This design was run with modified .lib files in place of the original ASAP7 PDK's. Gate delays, capacitances and power were changed (see the excerpt below), so these are not the results of the original ASAP7. The PDK's .lef, .gds and wire RC files are unchanged.

==> config.mk <==
export PLATFORM = asap7
export DESIGN_NAME = bus_arbiter_flat
export DESIGN_NICKNAME = d
export VERILOG_FILES = /design/src/rtl/bus_arbiter_if.sv /design/src/rtl/bus_arbiter.sv /design/src/flat_wrapper.sv
export SDC_FILE = /design/constraint.sdc
export NUM_CORES = 1
export LEC_CHECK = 0
export ABC_AREA = 0
export BC_NLDM_LIB_FILES = /design/modified/asap7sc7p5t_AO_RVT_FF_nldm_211120.lib /design/modified/asap7sc7p5t_INVBUF_RVT_FF_nldm_220122.lib /design/modified/asap7sc7p5t_OA_RVT_FF_nldm_211120.lib /design/modified/asap7sc7p5t_SIMPLE_RVT_FF_nldm_211120.lib /design/modified/asap7sc7p5t_SEQ_RVT_FF_nldm_220123.lib
export CAP_MARGIN = 0
export CORE_MARGIN = 0.75
export CORE_UTILIZATION = 45
export CORNER = BC
export DETAILED_ROUTE_END_ITERATION = 12
export DONT_BUFFER_PORTS = 1
export SETUP_SLACK_MARGIN = 30.0
export SLEW_MARGIN = 10
export SYNTH_ARGS = -nofsm -noshare
export SYNTH_HDL_FRONTEND = slang
export SYNTH_SLANG_ARGS = --single-unit
==> constraint.sdc <==
# times in ps, capacitances in fF
create_clock -name clk -period 660 [get_ports clk]
set_input_delay 99 -clock clk [delete_from_list [all_inputs] [get_ports clk]]
set_output_delay 99 -clock clk [all_outputs]
set_load 5 [all_outputs]
==> src/rtl/bus_arbiter_if.sv <==
// Bus bundle between the arbiter and its sources/consumers.
// The arbiter takes the slave view; sources and the bus consumer take the master view.
interface bus_arbiter_if #(
  parameter int WIDTH = 8,
  parameter int COUNT = 8
);
  logic [WIDTH*COUNT-1:0] in;
  logic [COUNT-1:0]       req;
  logic                   hold;
  logic [WIDTH-1:0]       out;
  logic [COUNT-1:0]       grant;
  logic                   valid;
  logic                   conflict;
  logic [15:0]            conflict_count;

  modport master (
    output in, req, hold,
    input  out, grant, valid, conflict, conflict_count
  );

  modport slave (
    input  in, req, hold,
    output out, grant, valid, conflict, conflict_count
  );
endinterface

==> src/rtl/bus_arbiter.sv <==
// Registered bus arbiter: fixed-priority or round-robin selection with optional grant lock,
// one-hot grant, registered bus value and a saturating contention counter.
module bus_arbiter #(
  parameter int              WIDTH      = 8,
  parameter int              COUNT      = 8,
  parameter int              MODE       = 0,
  parameter logic [WIDTH-1:0] IDLE_VALUE = {WIDTH{1'b1}}
) (
  input  logic          clk,
  input  logic          reset,
  bus_arbiter_if.slave  bus
);

  localparam int IDX_W = (COUNT > 1) ? $clog2(COUNT) : 1;

  logic [IDX_W-1:0] ptr;
  logic [IDX_W-1:0] cur_idx;
  logic [IDX_W-1:0] win_idx;
  logic             win_valid;
  logic             lock;
  logic             found;
  logic [5:0]       req_count;
  logic             conflict_next;
  logic [COUNT-1:0] grant_next;
  logic [WIDTH-1:0] out_next;

  // Winner selection. A grant-lock is honoured only while the locked source keeps requesting.
  // NOTE: every variable gets a default first so no path leaves it unassigned and no latch is inferred.
  always_comb begin
    cur_idx   = '0;
    win_idx   = '0;
    win_valid = 1'b0;
    found     = 1'b0;
    req_count = '0;

    for (int j = 0; j < COUNT; j++) begin
      if (bus.grant[j]) cur_idx = IDX_W'(j);
      req_count = req_count + 6'(bus.req[j]);
    end

    lock = bus.hold && (|bus.grant) && bus.req[cur_idx];

    if (lock) begin
      win_valid = 1'b1;
      win_idx   = cur_idx;
    end else if (|bus.req) begin
      win_valid = 1'b1;
      if (MODE == 0) begin
        // Ascending scan: the last set bit seen is the highest index.
        for (int j = 0; j < COUNT; j++) begin
          if (bus.req[j]) win_idx = IDX_W'(j);
        end
      end else begin
        for (int k = 1; k <= COUNT; k++) begin
          int idx;
          idx = (int'(ptr) + k) % COUNT;
          if (!found && bus.req[idx]) begin
            found   = 1'b1;
            win_idx = IDX_W'(idx);
          end
        end
      end
    end

    conflict_next = (req_count > 6'd1);

    grant_next = '0;
    out_next   = IDLE_VALUE;
    if (win_valid) begin
      grant_next[win_idx] = 1'b1;
      out_next            = bus.in[int'(win_idx)*WIDTH +: WIDTH];
    end
  end

  // NOTE: sequential state uses non-blocking assignments so every register samples pre-edge values.
  always_ff @(posedge clk) begin
    if (reset) begin
      bus.out            <= IDLE_VALUE;
      bus.grant          <= '0;
      bus.valid          <= 1'b0;
      bus.conflict       <= 1'b0;
      bus.conflict_count <= '0;
      ptr                <= IDX_W'(COUNT - 1);
    end else begin
      bus.out      <= out_next;
      bus.grant    <= grant_next;
      bus.valid    <= win_valid;
      bus.conflict <= conflict_next;
      if (conflict_next && (bus.conflict_count != 16'hFFFF)) begin
        bus.conflict_count <= bus.conflict_count + 16'd1;
      end
      if (win_valid) ptr <= win_idx;
    end
  end

endmodule

==> src/flat_wrapper.sv <==
// flat-port wrapper written by rule: the top's interface ports become plain ports
module bus_arbiter_flat 
#(
  parameter int              WIDTH      = 8,
  parameter int              COUNT      = 8,
  parameter int              MODE       = 0,
  parameter logic [WIDTH-1:0] IDLE_VALUE = {WIDTH{1'b1}}
)
  (clk, reset, bus_in, bus_req, bus_hold, bus_out, bus_grant, bus_valid, bus_conflict, bus_conflict_count);
  bus_arbiter_if #(.WIDTH(WIDTH), .COUNT(COUNT)) bus_i ();
  input  logic clk;
  input  logic reset;
  input wire logic [$bits(bus_i.in)-1:0] bus_in;
  input wire logic [$bits(bus_i.req)-1:0] bus_req;
  input wire logic [$bits(bus_i.hold)-1:0] bus_hold;
  output wire logic [$bits(bus_i.out)-1:0] bus_out;
  output wire logic [$bits(bus_i.grant)-1:0] bus_grant;
  output wire logic [$bits(bus_i.valid)-1:0] bus_valid;
  output wire logic [$bits(bus_i.conflict)-1:0] bus_conflict;
  output wire logic [$bits(bus_i.conflict_count)-1:0] bus_conflict_count;
  assign bus_i.in = bus_in;
  assign bus_i.req = bus_req;
  assign bus_i.hold = bus_hold;
  assign bus_out = bus_i.out;
  assign bus_grant = bus_i.grant;
  assign bus_valid = bus_i.valid;
  assign bus_conflict = bus_i.conflict;
  assign bus_conflict_count = bus_i.conflict_count;
  bus_arbiter #(.WIDTH(WIDTH), .COUNT(COUNT), .MODE(MODE), .IDLE_VALUE(IDLE_VALUE)) u_core (.clk(clk), .reset(reset), .bus(bus_i));
endmodule
==> asap7_excerpts/config.mk <==
# Some lines of asap7/config.mk
# The design's config.mk overrides what is set with ?=.
export DONT_USE_CELLS          = *x1p*_ASAP7* *xp*_ASAP7*
export DONT_USE_CELLS          += SDF* ICG*
export IO_PLACER_H             ?= M4
export IO_PLACER_V             ?= M5
export MIN_ROUTING_LAYER       ?= M2
export MIN_CLK_ROUTING_LAYER   ?= M4
export MAX_ROUTING_LAYER       ?= M7
==> asap7_excerpts/tech.lef <==
# Some lines of asap7/lef/asap7_tech_1x_201209.lef
LAYER M2
  TYPE ROUTING ;
  DIRECTION HORIZONTAL ;
  WIDTH 0.018 ;
  PITCH 0.045 0.036 ;
END M2
LAYER M3
  TYPE ROUTING ;
  DIRECTION VERTICAL ;
  PITCH 0.036 ;
  WIDTH 0.018 ;
END M3
LAYER M4
  TYPE ROUTING ;
  DIRECTION HORIZONTAL ;
  PITCH 0.048 ;
  WIDTH 0.024 ;
END M4
LAYER M5
  TYPE ROUTING ;
  DIRECTION VERTICAL ;
  PITCH 0.048 ;
  WIDTH 0.024 ;
END M5
LAYER M6
  TYPE ROUTING ;
  DIRECTION HORIZONTAL ;
  PITCH 0.064 ;
  WIDTH 0.032 ;
END M6
LAYER M7
  TYPE ROUTING ;
  DIRECTION VERTICAL ;
  PITCH 0.064 ;
  WIDTH 0.032 ;
  TYPE ROUTING ;
  DIRECTION VERTICAL ;
END M7
# Some lines of asap7/lef/asap7sc7p5t_28_R_1x_220121a.lef
SITE asap7sc7p5t
  CLASS CORE ;
  SIZE 0.054 BY 0.270 ;
END asap7sc7p5t
==> asap7_excerpts/setRC.tcl <==
# Some lines of asap7/setRC.tcl
# Resistance in kohm and capacitance in fF, per um of wire. Final timing uses extracted values instead.
set_layer_rc -layer M2 -resistance 4.62311E-02 -capacitance 1.84542E-01
set_layer_rc -layer M3 -resistance 3.63251E-02 -capacitance 1.53955E-01
set_layer_rc -layer M4 -resistance 2.03083E-02 -capacitance 1.89434E-01
set_layer_rc -layer M5 -resistance 1.93005E-02 -capacitance 1.71593E-01
set_layer_rc -layer M6 -resistance 1.18619E-02 -capacitance 1.76146E-01
set_layer_rc -layer M7 -resistance 1.25311E-02 -capacitance 1.47030E-01
set_wire_rc -signal -resistance 3.23151E-02 -capacitance 1.73323E-01
set_wire_rc -clock -resistance 5.13971E-02 -capacitance 1.44549E-01
==> asap7_excerpts/modified/cells.lib <==
/* Modified .lib (not the original ASAP7 values) */
/* An excerpt, not the whole library; the values are the modified ones that the flow read. Cells:
   for some kinds of gate, the type with the most instances after synthesis of run 1. Some cells of
   the worst setup path after synthesis of run 1 are included. Some of that path's arcs have their
   delay table, with only the index points near the path's slews and loads. The other tables are
   samples, cut to their first index points. All files have the units and conditions of the first.
   Everything else is left out. */
/* /design/modified/asap7sc7p5t_AO_RVT_FF_nldm_211120.lib (modified) */
library (asap7sc7p5t_AO_RVT_FF_nldm_211120) {
  delay_model : table_lookup;
  capacitive_load_unit (1,ff);
  leakage_power_unit : "1pW";
  time_unit : "1ps";
  voltage_unit : "1V";
  nom_voltage : 0.77;
  lu_table_template (delay_template_7x7_x1) {
    variable_1 : input_net_transition;
    variable_2 : total_output_net_capacitance;
  }
  power_lut_template (power_template_7x7_x1) {
    variable_1 : input_transition_time;
    variable_2 : total_output_net_capacitance;
  }
  cell (AO21x1_ASAP7_75t_R) {
    area : 0.08748;
    leakage_power () {
      value : 60.6912;
    }
    pin (Y) {
      direction : output;
      function : "(A1 * A2) + (B)";
      internal_power () {
        related_pin : "B";
        when : "(!A1 * !A2)";
        rise_power (power_template_7x7_x1) {
          index_1 ("5, 10");
          index_2 ("0.72, 1.44, 2.88");
          values ( \
            "0.149476, 0.156508, 0.162606", \
            "0.142298, 0.148085, 0.154397" \
          );
        }
      }
    }
    pin (A1) {
      direction : input;
      capacitance : 0.76261;
    }
    pin (A2) {
      direction : input;
      capacitance : 0.780033;
    }
    pin (B) {
      direction : input;
      capacitance : 0.780389;
    }
  }
  cell (AOI211x1_ASAP7_75t_R) {
    area : 0.17496;
    pin (Y) {
      direction : output;
      function : "(!A1 * !B * !C) + (!A2 * !B * !C)";
      timing () {
        related_pin : "A1";
        timing_sense : negative_unate;
        timing_type : combinational;
        cell_fall (delay_template_7x7_x1) {
          index_1 ("5, 10, 20");
          index_2 ("5.76, 11.52");
          values ( \
            "50.3981, 87.0148", \
            "51.8626, 88.5431", \
            "55.0676, 91.8141" \
          );
        }
      }
    }
    pin (A1) {
      direction : input;
      capacitance : 1.1264;
    }
    pin (A2) {
      direction : input;
      capacitance : 1.22631;
    }
    pin (B) {
      direction : input;
      capacitance : 1.19934;
    }
    pin (C) {
      direction : input;
      capacitance : 1.30341;
    }
  }
}
/* /design/modified/asap7sc7p5t_INVBUF_RVT_FF_nldm_220122.lib (modified) */
library (asap7sc7p5t_INVBUF_RVT_FF_nldm_211120) {
  lu_table_template (delay_template_7x7_x1) {
    variable_1 : input_net_transition;
    variable_2 : total_output_net_capacitance;
  }
  cell (BUFx2_ASAP7_75t_R) {
    area : 0.0729;
    leakage_power () {
      value : 63.4944;
    }
    pin (Y) {
      direction : output;
      function : "A";
    }
    pin (A) {
      direction : input;
      capacitance : 0.646287;
    }
  }
  cell (BUFx6f_ASAP7_75t_R) {
    area : 0.1458;
    pin (Y) {
      direction : output;
      function : "A";
      timing () {
        related_pin : "A";
        timing_sense : positive_unate;
        timing_type : combinational;
        cell_rise (delay_template_7x7_x1) {
          index_1 ("20, 40, 80");
          index_2 ("5.76, 11.52");
          values ( \
            "20.4001, 23.9096", \
            "24.6254, 28.2229", \
            "30.1558, 33.8734" \
          );
        }
      }
    }
    pin (A) {
      direction : input;
      capacitance : 1.49314;
    }
  }
  cell (INVx1_ASAP7_75t_R) {
    area : 0.04374;
    leakage_power () {
      value : 32.9424;
    }
    pin (Y) {
      direction : output;
      function : "!A";
    }
    pin (A) {
      direction : input;
      capacitance : 0.765762;
    }
  }
  cell (INVx3_ASAP7_75t_R) {
    area : 0.0729;
    pin (Y) {
      direction : output;
      function : "!A";
      timing () {
        related_pin : "A";
        timing_sense : negative_unate;
        timing_type : combinational;
        cell_fall (delay_template_7x7_x1) {
          index_1 ("20, 40, 80, 160");
          index_2 ("5.76, 11.52, 23.04");
          values ( \
            "14.9245, 21.5587, 33.0912", \
            "19.173, 28.0135, 41.5132", \
            "24.4883, 36.31, 54.075", \
            "30.6762, 46.6221, 70.6003" \
          );
        }
      }
    }
    pin (A) {
      direction : input;
      capacitance : 2.19458;
    }
  }
}
/* /design/modified/asap7sc7p5t_OA_RVT_FF_nldm_211120.lib (modified) */
library (asap7sc7p5t_OA_RVT_FF_nldm_211120) {
  lu_table_template (delay_template_7x7_x1) {
    variable_1 : input_net_transition;
    variable_2 : total_output_net_capacitance;
  }
  cell (OA21x2_ASAP7_75t_R) {
    area : 0.10206;
    leakage_power () {
      value : 80.5072;
    }
    pin (Y) {
      direction : output;
      function : "(A1 * B) + (A2 * B)";
    }
    pin (A1) {
      direction : input;
      capacitance : 0.674009;
    }
    pin (A2) {
      direction : input;
      capacitance : 0.706854;
    }
    pin (B) {
      direction : input;
      capacitance : 0.69359;
    }
  }
  cell (OAI21x1_ASAP7_75t_R) {
    area : 0.11664;
    pin (Y) {
      direction : output;
      function : "(!A1 * !A2) + (!B)";
      timing () {
        related_pin : "A2";
        timing_sense : negative_unate;
        timing_type : combinational;
        cell_rise (delay_template_7x7_x1) {
          index_1 ("10, 20, 40");
          index_2 ("0.72, 1.44");
          values ( \
            "13.4593, 16.3733", \
            "16.2521, 19.5806", \
            "20.3025, 24.3671" \
          );
        }
      }
    }
    pin (A1) {
      direction : input;
      capacitance : 1.35074;
    }
    pin (A2) {
      direction : input;
      capacitance : 1.17602;
    }
    pin (B) {
      direction : input;
      capacitance : 1.50299;
    }
  }
}
/* /design/modified/asap7sc7p5t_SIMPLE_RVT_FF_nldm_211120.lib (modified) */
library (asap7sc7p5t_SIMPLE_RVT_FF_nldm_250407) {
  lu_table_template (delay_template_7x7) {
    variable_1 : input_net_transition;
    variable_2 : total_output_net_capacitance;
  }
  power_lut_template (power_template_7x7) {
    variable_1 : input_transition_time;
    variable_2 : total_output_net_capacitance;
  }
  cell (AND2x4_ASAP7_75t_R) {
    area : 0.1458;
    pin (Y) {
      direction : output;
      function : "(A * B)";
      timing () {
        related_pin : "B";
        timing_sense : positive_unate;
        timing_type : combinational;
        cell_rise (delay_template_7x7) {
          index_1 ("5, 10, 20");
          index_2 ("2.88, 5.76");
          values ( \
            "21.0738, 24.8178", \
            "23.2595, 26.9976", \
            "27.1267, 30.8869" \
          );
        }
      }
    }
    pin (A) {
      direction : input;
      capacitance : 1.15086;
    }
    pin (B) {
      direction : input;
      capacitance : 1.10905;
    }
  }
  cell (AND3x1_ASAP7_75t_R) {
    area : 0.08748;
    cell_leakage_power : 36.1101;
    leakage_power () {
      value : 36.1101;
    }
    pin (Y) {
      direction : output;
      function : "(A * B * C)";
      internal_power () {
        related_pin : "C";
        rise_power (power_template_7x7) {
          index_1 ("5, 10");
          index_2 ("0.72, 1.44, 2.88");
          values ( \
            "0.622855, 0.639769, 0.660181", \
            "0.604489, 0.621221, 0.641696" \
          );
        }
      }
    }
    pin (A) {
      direction : input;
      capacitance : 0.666388;
    }
    pin (B) {
      direction : input;
      capacitance : 0.624696;
    }
    pin (C) {
      direction : input;
      capacitance : 0.658325;
    }
  }
  cell (MAJx2_ASAP7_75t_R) {
    area : 0.13122;
    cell_leakage_power : 76.7821;
    leakage_power () {
      value : 76.7821;
    }
    pin (Y) {
      direction : output;
      function : "(A * B) + (A * C) + (B * C)";
      timing () {
        related_pin : "A";
        timing_sense : positive_unate;
        timing_type : combinational;
        cell_rise (delay_template_7x7) {
          index_1 ("5, 10");
          index_2 ("1.44, 2.88, 5.76");
          values ( \
            "25.7885, 29.7784, 36.6038", \
            "28.0298, 32.0135, 38.8223" \
          );
        }
      }
    }
    pin (A) {
      direction : input;
      capacitance : 0.693093;
    }
    pin (B) {
      direction : input;
      capacitance : 1.31323;
    }
    pin (C) {
      direction : input;
      capacitance : 1.13091;
    }
  }
  cell (NAND2x1_ASAP7_75t_R) {
    area : 0.08748;
    cell_leakage_power : 51.116;
    leakage_power () {
      value : 51.116;
    }
    pin (Y) {
      direction : output;
      function : "(!A) + (!B)";
    }
    pin (A) {
      direction : input;
      capacitance : 1.41346;
    }
    pin (B) {
      direction : input;
      capacitance : 1.41552;
    }
  }
  cell (NAND3x1_ASAP7_75t_R) {
    area : 0.16038;
    pin (Y) {
      direction : output;
      function : "(!A) + (!B) + (!C)";
      timing () {
        related_pin : "B";
        timing_sense : negative_unate;
        timing_type : combinational;
        cell_rise (delay_template_7x7) {
          index_1 ("40, 80, 160");
          index_2 ("2.88, 5.76, 11.52");
          values ( \
            "37.8926, 49.9683, 71.9789", \
            "51.2289, 66.8262, 91.9822", \
            "70.8143, 91.2805, 124.21" \
          );
        }
      }
    }
    pin (A) {
      direction : input;
      capacitance : 1.86109;
    }
    pin (B) {
      direction : input;
      capacitance : 1.81037;
    }
    pin (C) {
      direction : input;
      capacitance : 1.74677;
    }
  }
  cell (NOR2x1_ASAP7_75t_R) {
    area : 0.08748;
    cell_leakage_power : 51.8364;
    leakage_power () {
      value : 51.8364;
    }
    pin (Y) {
      direction : output;
      function : "(!A * !B)";
      timing () {
        related_pin : "A";
        timing_sense : negative_unate;
        timing_type : combinational;
        cell_rise (delay_template_7x7) {
          index_1 ("5, 10");
          index_2 ("0.72, 1.44");
          values ( \
            "6.45256, 8.24906", \
            "7.61158, 9.46542" \
          );
        }
      }
    }
    pin (A) {
      direction : input;
      capacitance : 1.3618;
    }
    pin (B) {
      direction : input;
      capacitance : 1.38024;
    }
  }
  cell (OR3x1_ASAP7_75t_R) {
    area : 0.08748;
    cell_leakage_power : 48.7805;
    leakage_power () {
      value : 48.7805;
    }
    pin (Y) {
      direction : output;
      function : "(A) + (B) + (C)";
      timing () {
        related_pin : "A";
        timing_sense : positive_unate;
        timing_type : combinational;
        cell_rise (delay_template_7x7) {
          index_1 ("5, 10, 20");
          index_2 ("0.72, 1.44");
          values ( \
            "11.5832, 13.9967", \
            "13.215, 15.6315", \
            "15.4438, 17.8951" \
          );
        }
      }
    }
    pin (A) {
      direction : input;
      capacitance : 0.62101;
    }
    pin (B) {
      direction : input;
      capacitance : 0.582528;
    }
    pin (C) {
      direction : input;
      capacitance : 0.613955;
    }
  }
  cell (XNOR2x2_ASAP7_75t_R) {
    area : 0.16038;
    cell_leakage_power : 132.754;
    leakage_power () {
      value : 132.754;
    }
    pin (Y) {
      direction : output;
      function : "(A * B) + (!A * !B)";
      timing () {
        related_pin : "A";
        timing_sense : non_unate;
        timing_type : combinational;
        cell_rise (delay_template_7x7) {
          index_1 ("5, 10, 20");
          index_2 ("1.44, 2.88, 5.76");
          values ( \
            "19.4912, 21.6225, 25.4491", \
            "20.5773, 22.7137, 26.5364", \
            "22.4781, 24.6118, 28.4444" \
          );
        }
      }
    }
    pin (A) {
      direction : input;
      capacitance : 1.17964;
    }
    pin (B) {
      direction : input;
      capacitance : 1.10563;
    }
  }
}
/* /design/modified/asap7sc7p5t_SEQ_RVT_FF_nldm_220123.lib (modified) */
library (asap7sc7p5t_SEQ_RVT_FF_nldm_220123) {
  lu_table_template (delay_template_7x7) {
    variable_1 : input_net_transition;
    variable_2 : total_output_net_capacitance;
  }
  power_lut_template (passive_power_template_7x1) {
    variable_1 : input_transition_time;
  }
  cell (DFFHQNx1_ASAP7_75t_R) {
    area : 0.2916;
    leakage_power () {
      value : 122.065;
    }
    pin (QN) {
      direction : output;
      function : "IQN";
      timing () {
        related_pin : "CLK";
        timing_sense : non_unate;
        timing_type : rising_edge;
        cell_rise (delay_template_7x7) {
          index_1 ("5, 10, 20");
          index_2 ("2.88, 5.76, 11.52");
          values ( \
            "47.6368, 57.8474, 75.7207", \
            "49.3609, 59.5944, 77.4824", \
            "52.2712, 62.4835, 80.3553" \
          );
        }
      }
    }
    pin (CLK) {
      direction : input;
      capacitance : 0.53767;
      internal_power () {
        when : "(!D * !QN)";
        fall_power (passive_power_template_7x1) {
          index_1 ("5, 10, 20");
          values ( \
            "0.817531, 0.810932, 0.805058" \
          );
        }
      }
    }
    pin (D) {
      direction : input;
      capacitance : 0.639991;
    }
    ff (IQN,IQNN) {
      clocked_on : "CLK";
      next_state : "!D";
    }
  }
}
The following results are with the modified .lib, not the original.
Use of the excerpt's cells after synthesis of run 1 --
Cells by type:
- AND3x1 | count 58, area of all instances 5.074 sq um
- INVx1 | count 39, area of all instances 1.706 sq um
- DFFHQNx1 | count 34, area of all instances 9.914 sq um
- AO21x1 | count 29, area of all instances 2.537 sq um
- OR3x1 | count 14, area of all instances 1.225 sq um
- OA21x2 | count 12, area of all instances 1.225 sq um
- NAND2x1 | count 8, area of all instances 0.700 sq um
- BUFx2 | count 8, area of all instances 0.583 sq um
- AOI211x1 | count 7, area of all instances 1.225 sq um
- NOR2x1 | count 7, area of all instances 0.612 sq um
- XNOR2x2 | count 5, area of all instances 0.802 sq um
- OAI21x1 | count 5, area of all instances 0.583 sq um
- NAND3x1 | count 2, area of all instances 0.321 sq um
- AND2x4 | count 2, area of all instances 0.292 sq um
- BUFx6f | count 2, area of all instances 0.292 sq um
- MAJx2 | count 1, area of all instances 0.131 sq um
- INVx3 | count 1, area of all instances 0.073 sq um
- types not in the excerpt (19) | count 67, area of all instances 7.640 sq um
- total | count 301, area of all instances 34.934 sq um

Slew, load and delay along the worst setup path after synthesis of run 1 --
No wires, ideal clock.
Start of the path: kind register to register, clock arrival at the launching flip-flop 0.0 ps
Arcs:
- DFFHQNx1 | timing arc CLK -> QN, edge in and out rise -> rise, input transition 0.0 ps, fanout 3, load capacitance 5.72 fF, arc delay 56.0 ps
- INVx3 | timing arc A -> Y, edge in and out rise -> fall, input transition 46.8 ps, fanout 3, load capacitance 6.53 fF, arc delay 21.3 ps
- AO21x2 | timing arc B -> Y, edge in and out fall -> fall, input transition 26.8 ps, fanout 4, load capacitance 4.19 fF, arc delay 43.3 ps
- OAI21x1 | timing arc A2 -> Y, edge in and out fall -> rise, input transition 24.8 ps, fanout 1, load capacitance 0.67 fF, arc delay 17.0 ps
- AND3x2 | timing arc A -> Y, edge in and out rise -> rise, input transition 25.0 ps, fanout 2, load capacitance 1.60 fF, arc delay 38.0 ps
- AOI211x1 | timing arc A1 -> Y, edge in and out rise -> fall, input transition 16.5 ps, fanout 7, load capacitance 7.66 fF, arc delay 66.1 ps
- NAND3x1 | timing arc B -> Y, edge in and out fall -> rise, input transition 123.0 ps, fanout 8, load capacitance 7.07 fF, arc delay 86.7 ps
- AND3x1 | timing arc B -> Y, edge in and out rise -> rise, input transition 103.1 ps, fanout 2, load capacitance 2.08 fF, arc delay 49.0 ps
- BUFx6f | timing arc A -> Y, edge in and out rise -> rise, input transition 27.7 ps, fanout 10, load capacitance 6.94 fF, arc delay 22.8 ps
- AND2x4 | timing arc B -> Y, edge in and out rise -> rise, input transition 13.1 ps, fanout 2, load capacitance 1.56 fF, arc delay 22.7 ps
- AO21x2 | timing arc A2 -> Y, edge in and out rise -> rise, input transition 9.7 ps, fanout 1, load capacitance 1.16 fF, arc delay 25.5 ps
- AO211x2 | timing arc C -> Y, edge in and out rise -> rise, input transition 13.1 ps, fanout 1, load capacitance 0.64 fF, arc delay 26.8 ps
At the end point: data arrival time 475.1 ps, required time 643.5 ps, slack 168.4 ps

The following results are with the modified .lib, not the original.
==> results.yml, run 1 <==
outcome:
  status: "finished, final reports clean"
critical_path:
  path_class: "reg2reg"
  slowest_stage: "NAND2x2"
  startpoint: "u_core.bus.grant[5]$_SDFF_PP0_"
  worstSetupEndpoint: "u_core.bus.out[1]$_SDFF_PP1_"
  worstPathArrival_ps: 605
  rr_startpoint: "u_core.bus.grant[5]$_SDFF_PP0_"
  r2r_end: "u_core.bus.out[1]$_SDFF_PP1_"
  startpoint_type: "flip-flop"
  cp.depth: 10
  critPathCaptureType: "flip-flop"
  crit_path_frequent_cell: "AOI211x1"
  crit_fanout: 33
  critPathTopFamily: "compound AO/OA/AOI/OAI gates"
  cp_cell_sequence: "INVx3 -> AO21x2 -> OAI21x1 -> AND3x2 -> AOI211x1 -> AO221x1 -> NAND2x2 -> AOI211x1 -> AOI211x1 -> AO211x2"
  critPathBufInv: 1
  slowest_delay_ps: 76
  reg2reg_depth: 10
  worstPathRequired_ps: 697
  regToRegSetupSlack_ps: 91
global_route:
  gr-usage-all-layers_pct: 8.61
  grt_max_degree: 34
  grt_pass1_wl_um: 1200
  overflow: 0
  grt_pass1_vias: 2625
final_layout:
  utilization_pct: 48.1
  drive_above_1_share_pct: 22.6
  nets: 371
  n_antenna_cell: 0
  final_cells: 361
  syn2layout_area_growth_pct: 4.72
synthesis:
  ys_seq_area_share_pct: 28.4
  ys_async_sr_fraction_pct: 0
  synth_comb_area_leader: "simple AND/OR/NAND/NOR gates"
  synth.distinct_cells: 36
  synth_compound_area_share_pct: 26.1
  yosys.area.top_type: "DFFHQNx1"
  synth_common_cells: "AND3x1 (58), INVx1 (39), DFFHQNx1 (34), AO21x1 (29), OR3x1 (14)"
  synth_flop_cell: "DFFHQNx1"
  synth_seq_cells: 34
  yosysWarnings: 1
  synth-simple-area-share_pct: 33.8
  yosysTopAreaCellShare_pct: 28.4
  syn_area_um2: 34.9
  syn_avg_cell_area_um2: 0.116
  synth.area.top_cells: "DFFHQNx1 (28%), AND3x1 (15%), AO21x1 (7.3%), INVx1 (4.9%), AOI211x1 (3.5%)"
  synth_fp_nets: 376
  synthCells: 301
  synthAdderAreaFrac_pct: 0.376
  yosysMostFrequentCell: "AND3x1"
  yosys.area_share.xor_xnor_pct: 2.30
power_and_ir_drop:
  power_mw: 0.519
  sequentialPowerShare_pct: 23.6
  clkPwrFrac_pct: 13.6
  powerDensity_nw_per_um2: 14200
  ir_drop_mv: 3.11
  p_comb_share_pct: 62.8
  p_int_mw: 0.315
  p_sw_share_pct: 39.3
  power.switching_mw: 0.204
  p_leak_nw: 16.1
sta:
  min_period_ps: 569
  report.final.slew_viol_count: 0
  setup_tns_ps: 0
  max-slew-margin-rel_pct: 50.3
  setup_violations: 0
  rsz0062_at_grt: "false"
  fin_skew_ps: 4.09
  hold_violations: 0
  layout_worst_path_cycle_share_pct: 86.1
  tightest_slew_ps: 159
  fmax_mhz: 1760
drt:
  vias: 2651
  wl_per_cell_um: 2.09
  m4_wirelength_um: 88
  wl_m2_um: 301
  ant_nets: 0
  firstDrtPassIters: 4
  viasPerCell: 7.34
  wl_m3_um: 309
  drt_iter0_markers: 45
  drc: 0
  drt_wl_total_um: 754
clock_tree:
  clock_path_buffers: 2
  clockRootBuffer: "BUFx2"
  ctsResizeCount: 0
  cts_sinks: 34
  cts_htree_levels: 2
  postCtsSetupRepairBufs: 0
  cts_tree: "built"
  cts_buffers: 5
  clkLatencyLatePin_ps: 48
  ctsHoldBuffers: 0
  clk_pin_slew_worst_paths_ps: 31
place:
  dp_cells: 353
  gp_congestion: 0.531
  hpwl_um: 588
  numPortBuffers: 0
die:
  die_y_um: 10.3
  die_x_um: 10.3
  ioPinCount: 109
  num_rows: 32
  initial_utilization_pct: 45.9
  core_um2: 76.0
  dieArea_um2: 106
flow_run:
  cap_violations: 0
hold_path:
  hold_class: "in2reg"
## per-layer routing
layer,up-vias,share of wire [%],track usage [%]
M7,-,0,0
M6,0,0,0
M5,0,7.2,4.22
M4,54,12,4.72
M3,189,41,14.5
M2,1362,40,19.1
M1,1046,-,-
## final cells by class
| cell class | count | area, um^2 |
|---|---|---|
| flip-flops and latches | 34 | 9.91 |
| multi-input cells | 211 | 21.9 |
| well taps | 64 | 1.87 |
| clock inverters | 1 | 0.0875 |
| clock buffers | 7 | 0.773 |
| fillers | 418 | 39.5 |
| repair buffers | 2 | 0.175 |
| inverters | 42 | 1.90 |
## per-stage QoR
step           worst slack [ps]  area, um^2  hold slack, ps
6_report                   91.5        36.6            40.5
5_1_grt                    67.0        36.6            36.6
4_1_cts                    97.9        36.6            39.5
3_5_place_dp               99.1        35.7            58.6
3_3_place_gp                105        35.7            58.1
2_1_floorplan               168        34.9            55.1
## cells by family (layout without fill, tap and decap cells)
group / after synthesis / after routing
flip-flops: 34 / 34
AND/OR/NAND/NOR: 126 / 126
XOR/XNOR: 5 / 5
adder cells (fa/ha/maj): 1 / 1
AO/OA/AOI/OAI: 79 / 79
buffers and inverters: 56 / 52
## registers in the layout, summed over array words and instances, names as in the netlist
name / flops
u_core.bus.conflict_count: 16
u_core.bus.grant: 8
u_core.bus.out: 8
u_core.bus.conflict: 1
u_core.bus.valid: 1
## how the worst min path moves through the flow
stage	start	end	slack (ps)	depth (start not counted)
6_report	reset	u_core.bus.conflict_count[14]$_SDFFE_PP0P_	40	1
5_1_grt	reset	u_core.bus.conflict_count[14]$_SDFFE_PP0P_	37	1
4_1_cts	reset	u_core.bus.conflict_count[14]$_SDFFE_PP0P_	39	1
3_5_place_dp	u_core.bus.conflict_count[14]$_SDFFE_PP0P_	u_core.bus.conflict_count[14]$_SDFFE_PP0P_	59	2
3_3_place_gp	u_core.bus.conflict_count[14]$_SDFFE_PP0P_	u_core.bus.conflict_count[14]$_SDFFE_PP0P_	58	2
2_1_floorplan	u_core.bus.conflict_count[14]$_SDFFE_PP0P_	u_core.bus.conflict_count[14]$_SDFFE_PP0P_	55	2
## worst reg2reg max path: stages (launching register included)
cell and delay (ps):
DFFHQNx1 65, INVx3 23, AO21x2 45, OAI21x1 18
AND3x2 39, AOI211x1 70, AO221x1 71, NAND2x2 76
AOI211x1 75, AOI211x1 33, AO211x2 43
## placed cells by master (no fill, tap or decap), types with 3 or more instances in the layout
master    instances
AO221x1           3
AO21x2            5
AND2x2           11
NAND2x2           3
AOI211x1          7
BUFx2             5
OR3x1            14
AO32x1            4
AND3x1           58
NOR2x1            7
XNOR2x2           5
INVx1            39
OAI21x1           5
AO211x2           4
AO21x1           29
DFFHQNx1         34
NAND2x1           8
OR2x2             7
AO22x1            3
OR4x1             7
AOI21x1           5
OA21x2           12
## power groups by stage
stage	Sequential [mW]	Clock (mW)	Combinational [mW]
2_1_floorplan	0.125	0	0.328
6_report	0.123	0.0704	0.326
5_1_grt	0.124	0.0734	0.339
3_5_place_dp	0.126	0	0.326
4_1_cts	0.123	0.0709	0.327
3_3_place_gp	0.126	0	0.325
No activity file was read; power rests on OpenSTA's default activity.
==> run 2, diff against run 1 <==
--- a/config.mk
+++ b/config.mk
@@ -9,10 +9,11 @@
 export BC_NLDM_LIB_FILES = /design/modified/asap7sc7p5t_AO_RVT_FF_nldm_211120.lib /design/modified/asap7sc7p5t_INVBUF_RVT_FF_nldm_220122.lib /design/modified/asap7sc7p5t_OA_RVT_FF_nldm_211120.lib /design/modified/asap7sc7p5t_SIMPLE_RVT_FF_nldm_211120.lib /design/modified/asap7sc7p5t_SEQ_RVT_FF_nldm_220123.lib
 export CAP_MARGIN = 0
 export CORE_MARGIN = 0.75
-export CORE_UTILIZATION = 45
+export CORE_UTILIZATION = 60
 export CORNER = BC
 export DETAILED_ROUTE_END_ITERATION = 12
 export DONT_BUFFER_PORTS = 1
+export PLACE_DENSITY = 0.78
 export SETUP_SLACK_MARGIN = 30.0
 export SLEW_MARGIN = 10
 export SYNTH_ARGS = -nofsm -noshare
The following results are with the modified .lib, not the original.
==> results.yml, run 2 (synthesis gave the netlist of run 1 again) <==
sta:
  fin_skew_ps: 4.10
  hold_violations: 0
  layout_worst_path_cycle_share_pct: 87.2
  fmax_mhz: 1740
  min_period_ps: 576
  max-slew-margin-rel_pct: 48.3
  report.final.slew_viol_count: 0
  tightest_slew_ps: 165
  rsz0062_at_grt: "false"
  setup_violations: 0
  setup_tns_ps: 0
final_layout:
  largest_reg_flops: 16
  fill_cells: 339
  final_common_cell: "AND3x1"
  n_antenna_cell: 0
  multi_input_area_um2: 21.9
  drive_above_1_share_pct: 22.6
  nets: 371
  top_regs: "u_core.bus.conflict_count (16), u_core.bus.grant (8), u_core.bus.out (8)"
  regMostFlops: "u_core.bus.conflict_count"
  regArea_um2: 9.91
  final_cell_mix: "AND3x1 (58), INVx1 (39), DFFHQNx1 (34)"
  syn2layout_area_growth_pct: 4.30
clock_tree:
  cts_tree: "built"
  clockRootBuffer: "BUFx2"
  ctsHoldBuffers: 0
  clk_pin_slew_worst_paths_ps: 33
  cts_buffers: 5
  ctsResizeCount: 0
  clock_path_buffers: 2
  cts_sinks: 34
  postCtsSetupRepairBufs: 0
  cts_htree_levels: 2
  clkLatencyLatePin_ps: 49
hold_path:
  worstHoldStart: "reset"
  hold_class: "in2reg"
  holdPathEnd: "u_core.bus.conflict_count[14]$_SDFFE_PP0P_"
  hold_depth: 1
drt:
  m4_wirelength_um: 115
  vias: 2659
  wl_m2_um: 258
  drt_iter0_markers: 77
  ant_nets: 0
  drt_wl_total_um: 709
  routed.top_layer: "M5"
  drc: 0
  viasPerCell: 7.53
  wl_m3_um: 286
  wl_per_cell_um: 2.01
  firstDrtPassIters: 3
power_and_ir_drop:
  p_leak_nw: 16.2
  ir_drop_mv: 3.71
  power_mw: 0.526
  powerDensity_nw_per_um2: 14400
critical_path:
  worstPathRequired_ps: 696
  startpoint_type: "flip-flop"
  regToRegSetupSlack_ps: 84
  reg2reg_depth: 10
  critPathCaptureType: "flip-flop"
  crit_fanout: 33
  r2r_end: "u_core.bus.out[4]$_SDFF_PP1_"
  worstPathArrival_ps: 612
  rr_startpoint: "u_core.bus.grant[4]$_SDFF_PP0_"
  path_class: "reg2reg"
die:
  core_um2: 57.6
  initial_utilization_pct: 60.7
  num_rows: 28
  ioPinCount: 109
  die_x_um: 9.13
  die_y_um: 9.13
  dieArea_um2: 83.4
global_route:
  gr-usage-all-layers_pct: 10.3
  grt_pass1_vias: 2537
  grt_max_degree: 34
  overflow: 0
  grt_pass1_wl_um: 1140
place:
  gp_congestion: 0.574
  numPortBuffers: 0
  hpwl_um: 555
outcome:
  status: "finished, final reports clean"
flow_run:
  cap_violations: 0
## run 2: cell types whose count changed in the layout (fill, tap and decap cells not counted), sizes merged
cell  delta
BUF      -1
INV      +1
## run 2: routing by layer
layer	up-vias	GRT usage, %
M1	1046	-
M2	1322	23.1
M3	231	16.8
M4	60	6.71
M5	0	4.42
M6	0	0
M7	-	0
## run 2: stage by stage
step                util [%]  instances  instance area (um^2)  hold slack [ps]  setup WS (ps)
finish                  63.3        353                  36.4             39.9           84.3
global route            63.3        353                  36.4             36.2           68.8
CTS                     63.3        353                  36.4             39.1           94.8
detailed placement      61.7        345                  35.5             56.8           97.2
global placement        61.7        345                  35.5             56.9            104
floorplan                  -        301                  34.9             55.1            168
## run 2: power breakdown
part	internal (mW)	switching [mW]	leakage [nW]
clock network	0.0466	0.0309	0.591
registers	0.113	0.00934	4.35
logic	0.161	0.165	11.3
total	0.321	0.205	16.2
## run 2: area by class of cell
type / instances / share of cell area [%]
Multi-Input combinational cell: 211 / 60.0
Sequential cell: 34 / 27.2
Inverter: 42 / 5.20
Tap cell: 56 / 4.48
Clock buffer: 6 / 2.20
Timing Repair Buffer: 2 / 0.480
Clock inverter: 2 / 0.400
## run 2: worst max path at each step
| stage | slack, ps | cells after the start | from | end |
|---|---|---|---|---|
| 2_1_floorplan | 168 | 11 | u_core.bus.grant[5]$_SDFF_PP0_ | u_core.bus.out[1]$_SDFF_PP1_ |
| 3_3_place_gp | 104 | 11 | u_core.bus.grant[5]$_SDFF_PP0_ | u_core.bus.out[7]$_SDFF_PP1_ |
| 3_5_place_dp | 97 | 10 | u_core.bus.grant[5]$_SDFF_PP0_ | u_core.bus.out[7]$_SDFF_PP1_ |
| 4_1_cts | 95 | 10 | u_core.bus.grant[4]$_SDFF_PP0_ | u_core.bus.out[4]$_SDFF_PP1_ |
| 5_1_grt | 69 | 10 | u_core.bus.grant[4]$_SDFF_PP0_ | u_core.bus.out[4]$_SDFF_PP1_ |
| 6_report | 84 | 10 | u_core.bus.grant[4]$_SDFF_PP0_ | u_core.bus.out[4]$_SDFF_PP1_ |
## run 2: critical path, stage by stage, from the launching register on
cell and delay (ps):
DFFHQNx1 67, NAND2x2 26, AO21x2 30, AND2x4 31, AND3x2 37, AOI211x1 71, AO221x1 71, NAND2x2 78
AOI211x1 63, AOI211x1 33, AO211x2 42
==> run 3, diff against run 2 <==
--- a/config.mk
+++ b/config.mk
@@ -13,7 +13,7 @@
 export CORNER = BC
 export DETAILED_ROUTE_END_ITERATION = 12
 export DONT_BUFFER_PORTS = 1
-export PLACE_DENSITY = 0.78
+export PLACE_DENSITY_LB_ADDON = 0.05
 export SETUP_SLACK_MARGIN = 30.0
 export SLEW_MARGIN = 10
 export SYNTH_ARGS = -nofsm -noshare
The following results are with the modified .lib, not the original.
==> results.yml, run 3 (synthesis gave the netlist of run 1 again) <==
place:
  hpwl_um: 571
  gp_congestion: 0.590
  placed_area_um2: 35.6
  post-place-ws_ps: 123
  dp_cells: 346
  numPortBuffers: 0
outcome:
  status: "finished, final reports clean"
sta:
  fmax_mhz: 1850
  setup_violations: 0
  rsz0062_at_grt: "false"
  hold_violations: 0
  setup_tns_ps: 0
  fin_skew_ps: 3.94
  report.final.slew_viol_count: 0
  max-slew-margin-rel_pct: 58.4
  tightest_slew_ps: 133
  setup_ws_ps: 119
  whs_ps: 41.7
  layout_worst_path_cycle_share_pct: 81.9
  min_period_ps: 541
critical_path:
  path_class: "reg2reg"
  crit_path_frequent_cell: "AO21x2"
  rr_startpoint: "u_core.bus.grant[5]$_SDFF_PP0_"
  worstPathArrival_ps: 578
  critPathCaptureType: "flip-flop"
  worstPathRequired_ps: 697
  startpoint: "u_core.bus.grant[5]$_SDFF_PP0_"
  slowest_delay_ps: 94
  reg2reg_depth: 10
  startpoint_type: "flip-flop"
  cp_cell_sequence: "INVx3 -> AO21x2 -> OAI21x1 -> AND3x2 -> AOI211x1 -> NAND3x1 -> AND3x1 -> AND2x4 -> AO21x2 -> AO211x2"
  crit_fanout: 11
  regToRegSetupSlack_ps: 119
  slowest_stage: "NAND3x1"
  r2r_end: "u_core.bus.out[4]$_SDFF_PP1_"
final_layout:
  final_cell_mix: "AND3x1 (58), INVx1 (39), DFFHQNx1 (34)"
  final_area_um2: 36.5
  drive_above_1_share_pct: 22.8
  nets: 372
  n_antenna_cell: 0
  syn2layout_area_growth_pct: 4.46
  final_cells: 354
  largest_reg_flops: 16
  final_common_cell: "AND3x1"
  top_regs: "u_core.bus.conflict_count (16), u_core.bus.grant (8), u_core.bus.out (8)"
  regMostFlops: "u_core.bus.conflict_count"
power_and_ir_drop:
  powerDensity_nw_per_um2: 14300
  p_leak_nw: 16.2
  ir_drop_mv: 3.42
die:
  core_um2: 57.6
  die_x_um: 9.13
  dieArea_um2: 83.4
  num_rows: 28
  die_y_um: 9.13
  initial_utilization_pct: 60.7
  ioPinCount: 109
drt:
  drt_wl_total_um: 715
  wl_m2_um: 269
  ant_nets: 0
  m4_wirelength_um: 79
  routed.top_layer: "M5"
  drc: 0
  firstDrtPassIters: 4
  viasPerCell: 7.61
  wl_per_cell_um: 2.02
  drt_iter0_markers: 77
  vias: 2693
  wl_m3_um: 301
hold_path:
  holdPathEnd: "u_core.bus.conflict_count[15]$_SDFFE_PP0P_"
  hold_depth: 1
  worstHoldStart: "reset"
  hold_class: "in2reg"
clock_tree:
  clkLatencyLatePin_ps: 47
  ctsResizeCount: 0
  postCtsSetupRepairBufs: 0
  ctsHoldBuffers: 0
  cts_buffers: 5
  clk_pin_slew_worst_paths_ps: 30
  cts_tree: "built"
  clock_path_buffers: 2
  clockRootBuffer: "BUFx2"
  cts_htree_levels: 2
  cts_sinks: 34
flow_run:
  cap_violations: 0
global_route:
  grt_max_degree: 27
  overflow: 0
  grt_pass1_vias: 2584
  grt_pass1_wl_um: 1160
  gr-usage-all-layers_pct: 10.6
## run 3: cell count changes in the layout (fill, tap and decap cells not counted)
cell | before | now
INVx4 | 0 | 1
BUFx24 | 1 | 0
BUFx12 | 0 | 1
INVx3 | 3 | 1
BUFx8 | 0 | 1
BUFx6f | 0 | 1
## run 3: stage by stage
step | power [mW] | utilization, %
after floorplan | 0.453 | -
after global placement | 0.453 | 61.9
after detailed placement | 0.454 | 61.9
after CTS | 0.521 | 63.4
after global routing | 0.537 | 63.4
final | 0.521 | 63.4
## run 3: layout make-up
class	instances	area, um^2
inverters	42	1.90
repair buffers	3	0.321
clock buffers	7	0.773
well taps	56	1.63
multi-input cells	211	21.9
flip-flops and latches	34	9.91
clock inverters	1	0.0875
fillers	340	21.1
## run 3: how the worst max path moves through the flow
stage                                              end  slack [ps]  cells past startpoint
final                     u_core.bus.out[4]$_SDFF_PP1_         119                     10
after global routing      u_core.bus.out[1]$_SDFF_PP1_         100                     10
after CTS                 u_core.bus.out[4]$_SDFF_PP1_         120                     10
after detailed placement  u_core.bus.out[4]$_SDFF_PP1_         123                     10
after global placement    u_core.bus.out[1]$_SDFF_PP1_         132                     10
after floorplan           u_core.bus.out[1]$_SDFF_PP1_         168                     11
## run 3: report_power, final
part           total [mW]  leakage, nW  internal [mW]  switching (mW)
clock              0.0694        0.502         0.0407          0.0287
sequential          0.123         4.35          0.113         0.00914
combinational       0.329         11.4          0.164           0.165
## run 3: per-layer routing
metal  up-vias  GRT usage [%]
M7           -              0
M6           0              0
M5           0           6.03
M4          69           3.74
M3         207           18.1
M2        1369           24.4
M1        1048              -
## run 3: worst max-delay path, delay by kind of cell, from the launching register on
kind / cells / cell delay (ps)
buffers and inverters: 1 / 22
flip-flops: 1 / 65
AO/OA/AOI/OAI: 5 / 187
AND/OR/NAND/NOR: 4 / 252
